`config.mk`:
```
export PLATFORM = ihp-sg13g2
export DESIGN_NAME = count_snapshot_fifo
export DESIGN_NICKNAME = d
export VERILOG_FILES = /design/src/rtl/count_snapshot_fifo.sv
export SDC_FILE = /design/constraint.sdc
export NUM_CORES = 1
export LEC_CHECK = 0
export ABC_AREA = 1
export ABC_CLOCK_PERIOD_IN_PS = 2400
export BUFFER_PORTS_ARGS = -buffer_cell sg13g2_buf_1
export CAP_MARGIN = 10
export CORE_MARGIN = 22
export CORE_UTILIZATION = 25
export CTS_CLUSTER_SIZE = 8
export DETAILED_ROUTE_END_ITERATION = 12
export PLACE_DENSITY = 0.45
export SLEW_MARGIN = 10
export SYNTH_ARGS = -nofsm -noshare
export SYNTH_HDL_FRONTEND = slang
export SYNTH_SLANG_ARGS = --single-unit
export TNS_END_PERCENT = 30
```
`constraint.sdc`:
```
create_clock -name clk -period 2.4 [get_ports clk]
set_clock_uncertainty 0.1 [all_clocks]
set_input_delay 0.48 -clock clk [delete_from_list [all_inputs] [get_ports clk]]
set_output_delay 0.48 -clock clk [all_outputs]
set_load 0.01 [all_outputs]
```
`src/rtl/count_snapshot_fifo.sv`:
```
// Snapshot FIFO for the free-running counter: captures are tagged with a wrap flag and drained FWFT.
// Optional define CNT_SNAP_DROP_CNT_EN adds a saturating drop_count output.
module count_snapshot_fifo #(
  parameter int DATA_W = 4,
  parameter int DEPTH  = 8,
  parameter int ADDR_W = 3
) (
  input  logic              clk,
  input  logic              rst,
  input  logic [DATA_W-1:0] count_in,
  input  logic              capture,
  output logic [DATA_W:0]   out_data,
  output logic              out_valid,
  input  logic              out_ready,
  output logic              full,
  output logic              empty,
  output logic [ADDR_W:0]   level,
  output logic              overflow,
  input  logic              clr_ovf
`ifdef CNT_SNAP_DROP_CNT_EN
  ,
  output logic [7:0]        drop_count
`endif
);

  localparam logic [ADDR_W:0]   FULL_LVL = (ADDR_W+1)'(DEPTH);
  localparam logic [ADDR_W:0]   ONE_LVL  = (ADDR_W+1)'(1);
  localparam logic [DATA_W-1:0] CNT_MAX  = {DATA_W{1'b1}};

  logic [DATA_W:0]   mem [DEPTH];
  logic [ADDR_W-1:0] wr_ptr;
  logic [ADDR_W-1:0] rd_ptr;
  logic [ADDR_W-1:0] rd_nxt;
  logic [ADDR_W:0]   level_nxt;
  logic [DATA_W-1:0] prev_count;
  logic              wrap_pending;
  logic              wrap_now;
  logic              pop;
  logic              wr_en;
  logic              drop;
  logic              head_bypass;
  logic [DATA_W:0]   wr_entry;
  logic [DATA_W:0]   head_nxt;

`ifdef CNT_SNAP_DROP_CNT_EN
  function automatic logic [7:0] sat_inc(input logic [7:0] v);
    return (v == 8'hFF) ? v : v + 8'd1;
  endfunction
`endif

  always_comb begin
    pop      = out_valid && out_ready;
    wrap_now = (prev_count == CNT_MAX) && (count_in == '0);
    wr_en    = capture && (!full || pop);
    drop     = capture && full && !pop;
    wr_entry = {wrap_pending | wrap_now, count_in};
    rd_nxt   = pop ? rd_ptr + ADDR_W'(1) : rd_ptr;

    level_nxt = level;
    if (wr_en && !pop)
      level_nxt = level + ONE_LVL;
    else if (!wr_en && pop)
      level_nxt = level - ONE_LVL;

    // A write landing in an otherwise empty FIFO becomes the head directly.
    head_bypass = wr_en && (level_nxt == ONE_LVL);
    head_nxt    = head_bypass ? wr_entry : mem[rd_nxt];
  end

  always_ff @(posedge clk) begin
    if (wr_en)
      mem[wr_ptr] <= wr_entry;
  end

  always_ff @(posedge clk) begin
    if (rst) begin
      wr_ptr       <= '0;
      rd_ptr       <= '0;
      level        <= '0;
      full         <= 1'b0;
      empty        <= 1'b1;
      out_valid    <= 1'b0;
      out_data     <= '0;
      overflow     <= 1'b0;
      prev_count   <= '0;
      wrap_pending <= 1'b0;
    end else begin
      prev_count <= count_in;
      if (wr_en)
        wr_ptr <= wr_ptr + ADDR_W'(1);
      rd_ptr    <= rd_nxt;
      level     <= level_nxt;
      full      <= (level_nxt == FULL_LVL);
      empty     <= (level_nxt == '0);
      out_valid <= (level_nxt != '0);
      if (level_nxt != '0)
        out_data <= head_nxt;

      // A dropped capture keeps its pending wrap for the next accepted one.
      if (wr_en)
        wrap_pending <= 1'b0;
      else if (wrap_now)
        wrap_pending <= 1'b1;

      if (drop)
        overflow <= 1'b1;
      else if (clr_ovf)
        overflow <= 1'b0;
    end
  end

`ifdef CNT_SNAP_DROP_CNT_EN
  always_ff @(posedge clk) begin
    if (rst)
      drop_count <= 8'd0;
    else if (clr_ovf)
      drop_count <= drop ? 8'd1 : 8'd0;
    else if (drop)
      drop_count <= sat_inc(drop_count);
  end
`endif

endmodule

```
==> metrics.yaml, run 1 <==
synthFlopType: "dfrbpq_1"
rsz0062_at_grt: "no"
final_hold_viol_count: 0
nNetsFinal: 496
totalNegativeSetupSlack_ns: 0
syn_inst: 372
hpwl_um: 8580
period_needed_ns: 1.67
drv_slew: 0
antenna_found_initial: 0
cts.sinks: 64
drive_above_1_share: 0.0784
holdBufCountCts: 0
ys_seq_area_frac: 0.547
wirelength_um: 11100
switching_share: 0.209
crit_family: "simple AND/OR/NAND/NOR gates"
vias: 2636
power_density_nw_per_um2: 508
final_cell_count_no_fill: 485
yosysMostFrequentCell: "nand2_1"
path_clk_slew_ns: 0.03
start_kind: "input port"
pwr-share-seq: 0.480
reg2reg_depth: 12
crit_chain: "buf_1 -> nand3_1 -> buf_1 -> nand2_1 -> buf_1 -> nand2_1 -> o21ai_1 -> nand2_1 -> nand3_1 -> nand2_1 -> nand2_1 -> nand3_1 -> nand2_1"
viasPerCell: 5.44
clk_latency_ns: 0.30
drtPass1Iterations: 4
power.share.clock: 0.379
worstMarginPinSlew_ns: 0.293
nWellTaps: 0
synth_top_cell_area_share: 0.547
setup_viol: 0
numCtsBuffers: 17
cpMaxStageDelayCell: "buf_1"
drv_fanout: 1
cpMostUsedCell: "nand2_1"
crit_required_ns: 2.48
gp_congestion: 0.497
drc: 0
holdPathStages: 2
comb_power_share: 0.141
p_int_uw: 2880
pin_count: 22
grt_pass1_vias: 2757
die_area_sq_um: 38200
grt_max_degree: 17
yosysTopAreaCell: "dfrbpq_1"
synth-seq-cells: 64
start_util: 0.257
power.net_switching_uw: 760
cts_tree: "done"
die_w_um: 195
coreArea_sq_um: 22300
worst_path_largest_cell_delay_ns: 0.18
grt_pass1_wl_um: 17700
die_h_um: 195
place_inst: 468
hp-class: "register to register"
timing.hold.ws_ns: 0.190
netlist_top_cells_area: "dfrbpq_1, nand2_1, o21ai_1"
cts_resized: 0
synth_common_cells: "nand2_1, dfrbpq_1, o21ai_1"
area_growth_pct: 24.9
cts_buffer_depth: 2
groute.usage.overall: 0.0420
fmax_mhz: 600
syn_area_per_cell_sq_um: 15.4
ys_types: 24
root_buffer: "buf_8"
power_leakage_uw: 0.977
netlist_area_sq_um: 5730
slew_headroom: 0.883
htreeDepth: 4
pre_cts_slack_ns: 0.442
path_max_fanout: 7
io_buffer_count: 21
maxCapViolCount: 0
worstSetupPathType: "input port to register"
cp-end-kind: "register"
fin_ws_ns: 0.734
violations: "max-fanout violations"
row_count: 39
period_share: 0.694
cts_setup_buffers: 0
status: "finished, violations left"
arrival_ns: 1.74
cp_num_buf_inv: 3
antennaDiodeCount: 0
ant_nets: 0
peakVddDrop_mv: 22.5
drt_iter0_drc: 86
yosysWarnings: 1
grt-ovfl-total: 0
path_depth: 13
routedWlPerCell_um: 23.0
==> state kept, by name, indices dropped and copies added (netlist names) <==
name	cells
wr_ptr	3
overflow	1
level	4
full	1
rd_ptr	3
prev_count	4
wrap_pending	1
mem	40
out_valid	1
out_data	5
empty	1
==> metal layers <==
metal,GRT usage,up-vias,routed length (um),part of all wire
Metal1,-,1419,-,-
Metal2,0.102,1174,5840,0.52
Metal3,0.0691,43,5060,0.45
Metal4,0,0,234,0.021
Metal5,0,-,0,0
==> tightest hold or removal path, stage by stage (launching register included) <==
cell	delay, ns
dfrbpq_1	0.17
nand2_1	0.04
o21ai_1	0.04
==> per-stage QoR <==
step                      utilization  instance area (sq um)  total power (uW)
final                           0.321                   7160              3640
after global routing            0.321                   7160              3810
after CTS                       0.321                   7160              3670
after detailed placement        0.288                   6410              2280
after global placement          0.288                   6410              2280
after floorplan                     -                   6190              2120
==> power by group through the flow <==
stage	Combinational, uW	Clock (uW)	Sequential, uW
6_report	513	1380	1750
3_3_place_gp	521	0	1760
2_1_floorplan	368	0	1750
3_5_place_dp	517	0	1760
4_1_cts	519	1400	1750
5_1_grt	592	1450	1760
==> layout make-up <==
| cell class | count | area [sq um] |
|---|---|---|
| tie cells | 64 | 464 |
| inverters | 32 | 174 |
| clock buffers | 17 | 749 |
| flip-flops and latches | 64 | 3140 |
| fillers | 1488 | 15100 |
| repair buffers | 44 | 319 |
| multi-input cells | 264 | 2320 |
==> cells in the final DEF (no fill, tap or decap) <==
| cell type | count |
|---|---|
| inv_1 | 32 |
| a21oi_1 | 14 |
| nand2b_1 | 14 |
| nor4_1 | 1 |
| nor2_1 | 36 |
| buf_16 | 16 |
| xnor2_1 | 3 |
| a21oi_2 | 2 |
| dfrbpq_1 | 64 |
| nor2_2 | 3 |
| nand3b_1 | 12 |
| nand2_1 | 82 |
| o21ai_1 | 37 |
| nand3_1 | 36 |
| nand4_1 | 1 |
| nor2b_1 | 3 |
| nor3_2 | 4 |
| tiehi | 64 |
| nor2b_2 | 4 |
| and2_2 | 1 |
| buf_8 | 1 |
| nand2_2 | 7 |
| nor3_1 | 4 |
| buf_1 | 44 |
==> kinds of logic after synthesis <==
family / after synthesis / synth area share
other cells: 1 / 0.00127
buf+inv: 43 / 0.0475
simple gates: 208 / 0.311
flops: 64 / 0.547
xor+xnor: 3 / 0.00759
compound gates: 53 / 0.0858
==> final timing paths <==
path             start           to  slack, ns
max          out_ready  out_data[1]       0.73
min          mem[1][4]    mem[1][4]       0.19
max reg2reg  out_valid  out_data[1]       0.79
min reg2reg  mem[1][4]    mem[1][4]       0.19
(Power assumes the default switching activity.)
==> inputs of run 2 (changes only) <==
- ABC_CLOCK_PERIOD_IN_PS: 2400 -> 1440
- PLACE_DENSITY: 0.45 -> 0.46
- clock period: 2.4 -> 1.44 ns (I/O delays scaled with it)
==> run 2 against run 1 <==
The run still ends with max-fanout violations unresolved. Design area is 12% higher. First-iteration DRC count grew 33%. Core utilization rose by 3.8 points. Clock-buffer cell count unchanged. Die area stayed put. Worst hold slack got worse by 0.12 ns.
==> metrics.yaml, run 2 (synthesized netlist as in run 1, its figures left out) <==
die_area_sq_um: 38200  # unchanged
endpoint: "out_data[3]"
grt_pass1_wl_um: 18500  # +4.3%
fmax_mhz: 710
die_h_um: 195  # unchanged
rsz0062_at_grt: "yes"
antenna_found_initial: 0  # unchanged
wl_metal2_um: 6390  # +9.3%
crit_chain: "nand2_2 -> nand3_1 -> buf_8 -> inv_1 -> a21oi_2 -> nand2_2 -> nor3_2 -> buf_1 -> nand3_1 -> nand2_2 -> nand2_2 -> nand2_2"
power_density_nw_per_um2: 797  # +57%
power.net_switching_uw: 1370  # +80%
period_share: 0.978
reg2reg_to: "out_data[3]"
fillers: 1475  # -0.87%
placedInstanceArea_sq_um: 6900  # +7.6%
worstSetupPathType: "register to register"
holdPathStages: 2  # unchanged
numCtsBuffers: 17  # unchanged
viasPerCell: 5.03  # -7.5%
row_count: 39  # unchanged
grt_pass1_vias: 2916  # +5.8%
crit_start: "out_valid"
status: "finished, violations left"
cpMaxStageDelayCell: "dfrbpq_2"
drt_iter0_drc: 114  # +33%
crit_required_ns: 1.53  # -0.95 ns
period_needed_ns: 1.41
holdBufCountCts: 0  # unchanged
nWellTaps: 0  # unchanged
peakVddDrop_mv: 14.0  # -38%
reg2reg_depth: 12  # unchanged
cpMostUsedCell: "nand2_2"
htreeDepth: 4  # unchanged
drive_above_1_share: 0.196  # +0.118
power.share.clock: 0.361  # -0.018
regToRegSetupSlack_ns: 0.03  # -0.76 ns
p_int_uw: 5010  # +74%
final_cell_area_sq_um: 8000  # +12%
final_hold_viol_count: 0  # unchanged
largest_register_ffs: 40  # unchanged
final_common_cell: "buf_1"
worstMarginPinSlew_ns: 0.261  # -0.0322 ns
power_leakage_uw: 0.933  # -4.5%
route.metal3.wl_um: 5330  # +5.4%
r2r-start: "out_valid"
final_cell_count_no_fill: 540  # +11%
ant_nets: 0  # unchanged
groute.usage.overall: 0.0434  # +0.00144
violations: "max-fanout violations"
regMostFlops: "mem"
total_power_uw: 6370  # +75%
wl_metal4_um: 137  # -41%
mostFrequentLayoutCells: "buf_1, nand2_1, tiehi, dfrbpq_1, o21ai_1"
antennaDiodeCount: 0  # unchanged
io_buffer_count: 21  # unchanged
crit_family: "simple AND/OR/NAND/NOR gates"
cts.sinks: 64  # unchanged
pre_cts_slack_ns: -0.200  # -0.642 ns
die_w_um: 195  # unchanged
cts_buffer_depth: 2  # unchanged
wirelength_um: 11900  # +6.5%
cts_tree: "done"
drc: 0  # unchanged
switching_share: 0.214  # +0.00543
comb_power_share: 0.181  # +0.040
cp_num_buf_inv: 3  # unchanged
root_buffer: "buf_8"
path_clk_slew_ns: 0.03  # about the same
drv_slew: 0  # unchanged
grt-ovfl-total: 0  # unchanged
path_max_fanout: 5  # -2
grt_max_degree: 17  # unchanged
cp-end-kind: "register"
area_growth_pct: 39.6
maxCapViolCount: 0  # unchanged
start_kind: "register"
slew_headroom: 0.896  # +0.0129
setup_viol: 0  # unchanged
drtPass1Iterations: 4  # unchanged
arrival_ns: 1.49  # -0.25 ns
path_depth: 12  # -1
finalCoreUtilization: 0.359  # +0.0377
pin_count: 22  # unchanged
worst_path_largest_cell_delay_ns: 0.20  # +0.02 ns
routedWlPerCell_um: 22.0  # -4.4%
hpwl_um: 9340  # +8.9%
nNetsFinal: 551  # +11%
clk_latency_ns: 0.31  # about the same
place_inst: 505  # +7.9%
pwr-share-seq: 0.458  # -0.022
start_util: 0.257  # unchanged
coreArea_sq_um: 22300  # unchanged
drv_fanout: 1  # unchanged
hp-class: "input port to register"
reg_top3: "mem (40), out_data (5)"
fin_ws_ns: 0.0315  # -0.702 ns
gp_congestion: 0.498  # +0.18%
vias: 2716  # +3.0%
## run 2: changes by cell type in the layout (fill, tap and decap cells not counted), sizes merged
cell	change
buf	+55
## run 2: cell type report
class	count	area (sq um)	area share
clock buffer	17	749	0.0937
inverter	32	183	0.0229
multi-input combinational	264	2450	0.307
sequential	64	3140	0.392
tie	64	464	0.0580
timing repair buffer	99	1010	0.127
## run 2: stage by stage
step / setup TNS (ns) / hold slack [ns]
3_3_place_gp: -1.67 / 0.176
4_1_cts: 0 / 0.0836
2_1_floorplan: 0 / 0.166
5_1_grt: -2.03 / 0.0222
3_5_place_dp: -2.28 / 0.180
6_report: 0 / 0.0687
## run 2: worst min path at each step
stage	from	to	slack, ns
global placement	mem[4][2]	mem[4][2]	0.18
finish	rst	overflow	0.07
floorplan	mem[1][0]	mem[1][0]	0.17
detailed placement	mem[4][2]	mem[4][2]	0.18
global route	rst	overflow	0.02
CTS	count_in[1]	mem[3][1]	0.08
## run 2: metal layers
metal,GRT usage,share of wire
Metal2,0.104,0.54
Metal3,0.0727,0.45
Metal4,0,0.012
Metal5,0,0
## run 2: power groups by stage
stage,Clock (uW),Sequential [uW],Combinational (uW)
after floorplan,0,2920,613
after global placement,0,2930,1020
after detailed placement,0,2930,1030
after CTS,2330,2920,1080
after global routing,2430,2950,1310
final,2300,2920,1150
## run 2: what timing repair did
item	4_1_cts	5_1_grt
gates cloned	0	0
setup buffers	9	11
pin swaps	7	19
endpoints found under the setup margin	5	44
gates resized for setup	7	42
## run 2: worst register-to-register path: stages (launching register included)
cell	delay, ns
dfrbpq_2	0.20
nand2_2	0.08
nand3_1	0.09
buf_8	0.09
inv_1	0.04
a21oi_2	0.06
nand2_2	0.07
nor3_2	0.20
buf_1	0.12
nand3_1	0.09
nand2_2	0.06
nand2_2	0.05
nand2_2	0.04
==> inputs of run 3 (changes only) <==
- ABC_CLOCK_PERIOD_IN_PS: 1440 -> 1160
- clock period: 1.44 -> 1.16 ns (I/O delays scaled with it)
==> run 3 against run 2 <==
The run ends with max-fanout violations, negative setup slack unresolved. Global-route usage about the same. Register-to-register slack got worse by 0.29 ns. Non-clock buffer count increased by 7. Die area unchanged. Design area decreased by 0.45%. Via count increased by 1.5%. Maximum frequency decreased by 0.53%. Critical endpoint is now out_data[0].
==> metrics.yaml, run 3 (synthesized netlist as in run 1, its figures left out) <==
hpwl_um: 9290  # -0.50%
path_max_fanout: 5  # unchanged
grt_pass1_wl_um: 18700  # +1.2%
htreeDepth: 4  # unchanged
largest_register_ffs: 40  # unchanged
row_count: 39  # unchanged
fin_ws_ns: -0.256  # -0.288 ns
period_share: 1.22  # +0.243
power_density_nw_per_um2: 983  # +23%
final_hold_viol_count: 0  # unchanged
viasPerCell: 5.04  # +0.25%
totalNegativeSetupSlack_ns: -3.53  # -3.53 ns
final_cell_area_sq_um: 7970  # -0.45%
nNetsFinal: 558  # +1.3%
antennaDiodeCount: 0  # unchanged
status: "finished, violations left"
mostFrequentLayoutCells: "buf_1, nand2_1, tiehi, dfrbpq_1, o21ai_1"
r2r-start: "out_valid"
drv_fanout: 1  # unchanged
cts_buffer_depth: 2  # unchanged
pin_count: 22  # unchanged
pwr-share-seq: 0.461  # +0.003
crit_chain: "nand2_2 -> nand3_1 -> nor2b_2 -> nor3_2 -> nor2_2 -> nand3_1 -> nor2b_2 -> and2_2 -> nand2_1 -> nand2_1"
regToRegSetupSlack_ns: -0.26  # -0.29 ns
cpMaxStageDelayCell: "dfrbpq_2"
ant_nets: 0  # unchanged
finalCoreUtilization: 0.357  # -0.00163
reg_top3: "mem (40), out_data (5)"
cp-end-kind: "register"
groute.usage.overall: 0.0438  # +0.000404
worstSetupPathType: "register to register"
die_w_um: 195  # unchanged
power.share.clock: 0.365  # +0.004
power.net_switching_uw: 1670  # +22%
nWellTaps: 0  # unchanged
regMostFlops: "mem"
violations: "max-fanout violations, negative setup slack"
vias: 2758  # +1.5%
slew_headroom: 0.916  # +0.0202
grt_max_degree: 17  # unchanged
reg2reg_to: "out_data[0]"
p_int_uw: 6160  # +23%
gp_congestion: 0.495  # -0.50%
switching_share: 0.213  # -0.00153
root_buffer: "buf_8"
placedInstanceArea_sq_um: 7040  # +2.1%
path_clk_slew_ns: 0.03  # about the same
numCtsBuffers: 17  # unchanged
hp-class: "input port to register"
cts.sinks: 64  # unchanged
pre_cts_slack_ns: -0.405  # -0.205 ns
die_h_um: 195  # unchanged
endpoint: "out_data[0]"
final_common_cell: "buf_1"
drive_above_1_share: 0.168  # -0.0281
drtPass1Iterations: 4  # unchanged
worstMarginPinSlew_ns: 0.210  # -0.0506 ns
drc: 0  # unchanged
crit_required_ns: 1.23  # -0.30 ns
start_kind: "register"
grt-ovfl-total: 0  # unchanged
drv_slew: 0  # unchanged
comb_power_share: 0.174  # -0.007
worst_path_largest_cell_delay_ns: 0.20  # about the same
period_needed_ns: 1.42  # +0.00757 ns
final_cell_count_no_fill: 547  # +1.3%
io_buffer_count: 21  # unchanged
peakVddDrop_mv: 43.4  # +210%
crit_start: "out_valid"
drt_iter0_drc: 68  # -40%
grt_pass1_vias: 2892  # -0.82%
path_depth: 10  # -2
fmax_mhz: 706  # -0.53%
clk_latency_ns: 0.29  # -0.02 ns
antenna_found_initial: 0  # unchanged
arrival_ns: 1.49  # about the same
setup_viol: 47  # +47
maxCapViolCount: 0  # unchanged
start_util: 0.257  # unchanged
power_leakage_uw: 0.932  # about the same
rsz0062_at_grt: "yes"
place_inst: 520  # +3.0%
routedWlPerCell_um: 21.6  # -1.8%
cp_num_buf_inv: 0  # -3
wirelength_um: 11800  # -0.49%
coreArea_sq_um: 22300  # unchanged
reg2reg_depth: 10  # -2
die_area_sq_um: 38200  # unchanged
crit_family: "simple AND/OR/NAND/NOR gates"
area_growth_pct: 38.9
cts_tree: "done"
## run 3: cell types whose count changed in the layout (fill, tap and decap cells not counted), moves of 4 or more
cell | previous run | this run
nor2_1 | 24 | 30
nor2_2 | 15 | 9
a21oi_1 | 7 | 14
nand2_2 | 22 | 17
buf_2 | 11 | 15
buf_1 | 69 | 73
a21oi_2 | 9 | 2
nand2_1 | 67 | 72
## run 3: area by class of cell
type,instances,area [sq um]
clock buffers,17,749
fillers,1494,14300
inverters,32,180
multi-input cells,264,2380
flip-flops and latches,64,3140
tie cells,64,464
repair buffers,106,1050
## run 3: worst reg2reg max path, stage delays in order, from the launching register on
cell	delay (ns)
dfrbpq_2	0.20
nand2_2	0.05
nand3_1	0.19
nor2b_2	0.14
nor3_2	0.08
nor2_2	0.06
nand3_1	0.12
nor2b_2	0.09
and2_2	0.15
nand2_1	0.07
nand2_1	0.04
## run 3: worst min path at each step
stage / from / to / cells past startpoint / slack [ns]
after floorplan: mem[1][0] / mem[1][0] / 2 / 0.17
after CTS: clr_ovf / overflow / 3 / 0.03
after global routing: clr_ovf / overflow / 3 / 0.03
final: clr_ovf / overflow / 3 / 0.05
after global placement: mem[0][1] / mem[0][1] / 2 / 0.18
after detailed placement: mem[1][4] / mem[1][4] / 2 / 0.18
## run 3: power groups by stage
stage	logic [uW]	registers, uW	clock network, uW
4_1_cts	1350	3610	2900
6_report	1360	3610	2860
2_1_floorplan	761	3620	0
3_5_place_dp	1290	3630	0
3_3_place_gp	1280	3640	0
5_1_grt	1540	3640	2990
## run 3: per-layer routing
layer	global-route usage	wire, um
Metal5	0	0
Metal3	0.0696	5250
Metal4	0.000927	150
Metal2	0.109	6400
## run 3: metrics by stage
stage,hold slack (ns),total power (uW)
after detailed placement,0.181,4930
final,0.0468,7830
after CTS,0.0291,7860
after floorplan,0.166,4380
after global routing,0.0305,8170
after global placement,0.177,4920
## run 3: repair_timing
action / 4_1_cts / 5_1_grt
hold endpoints to repair: 0 / 0
hold buffers: 0 / 0
pin swaps: 6 / 12
setup endpoints to repair: 49 / 54
resized for setup: 14 / 15
setup buffers: 11 / 7
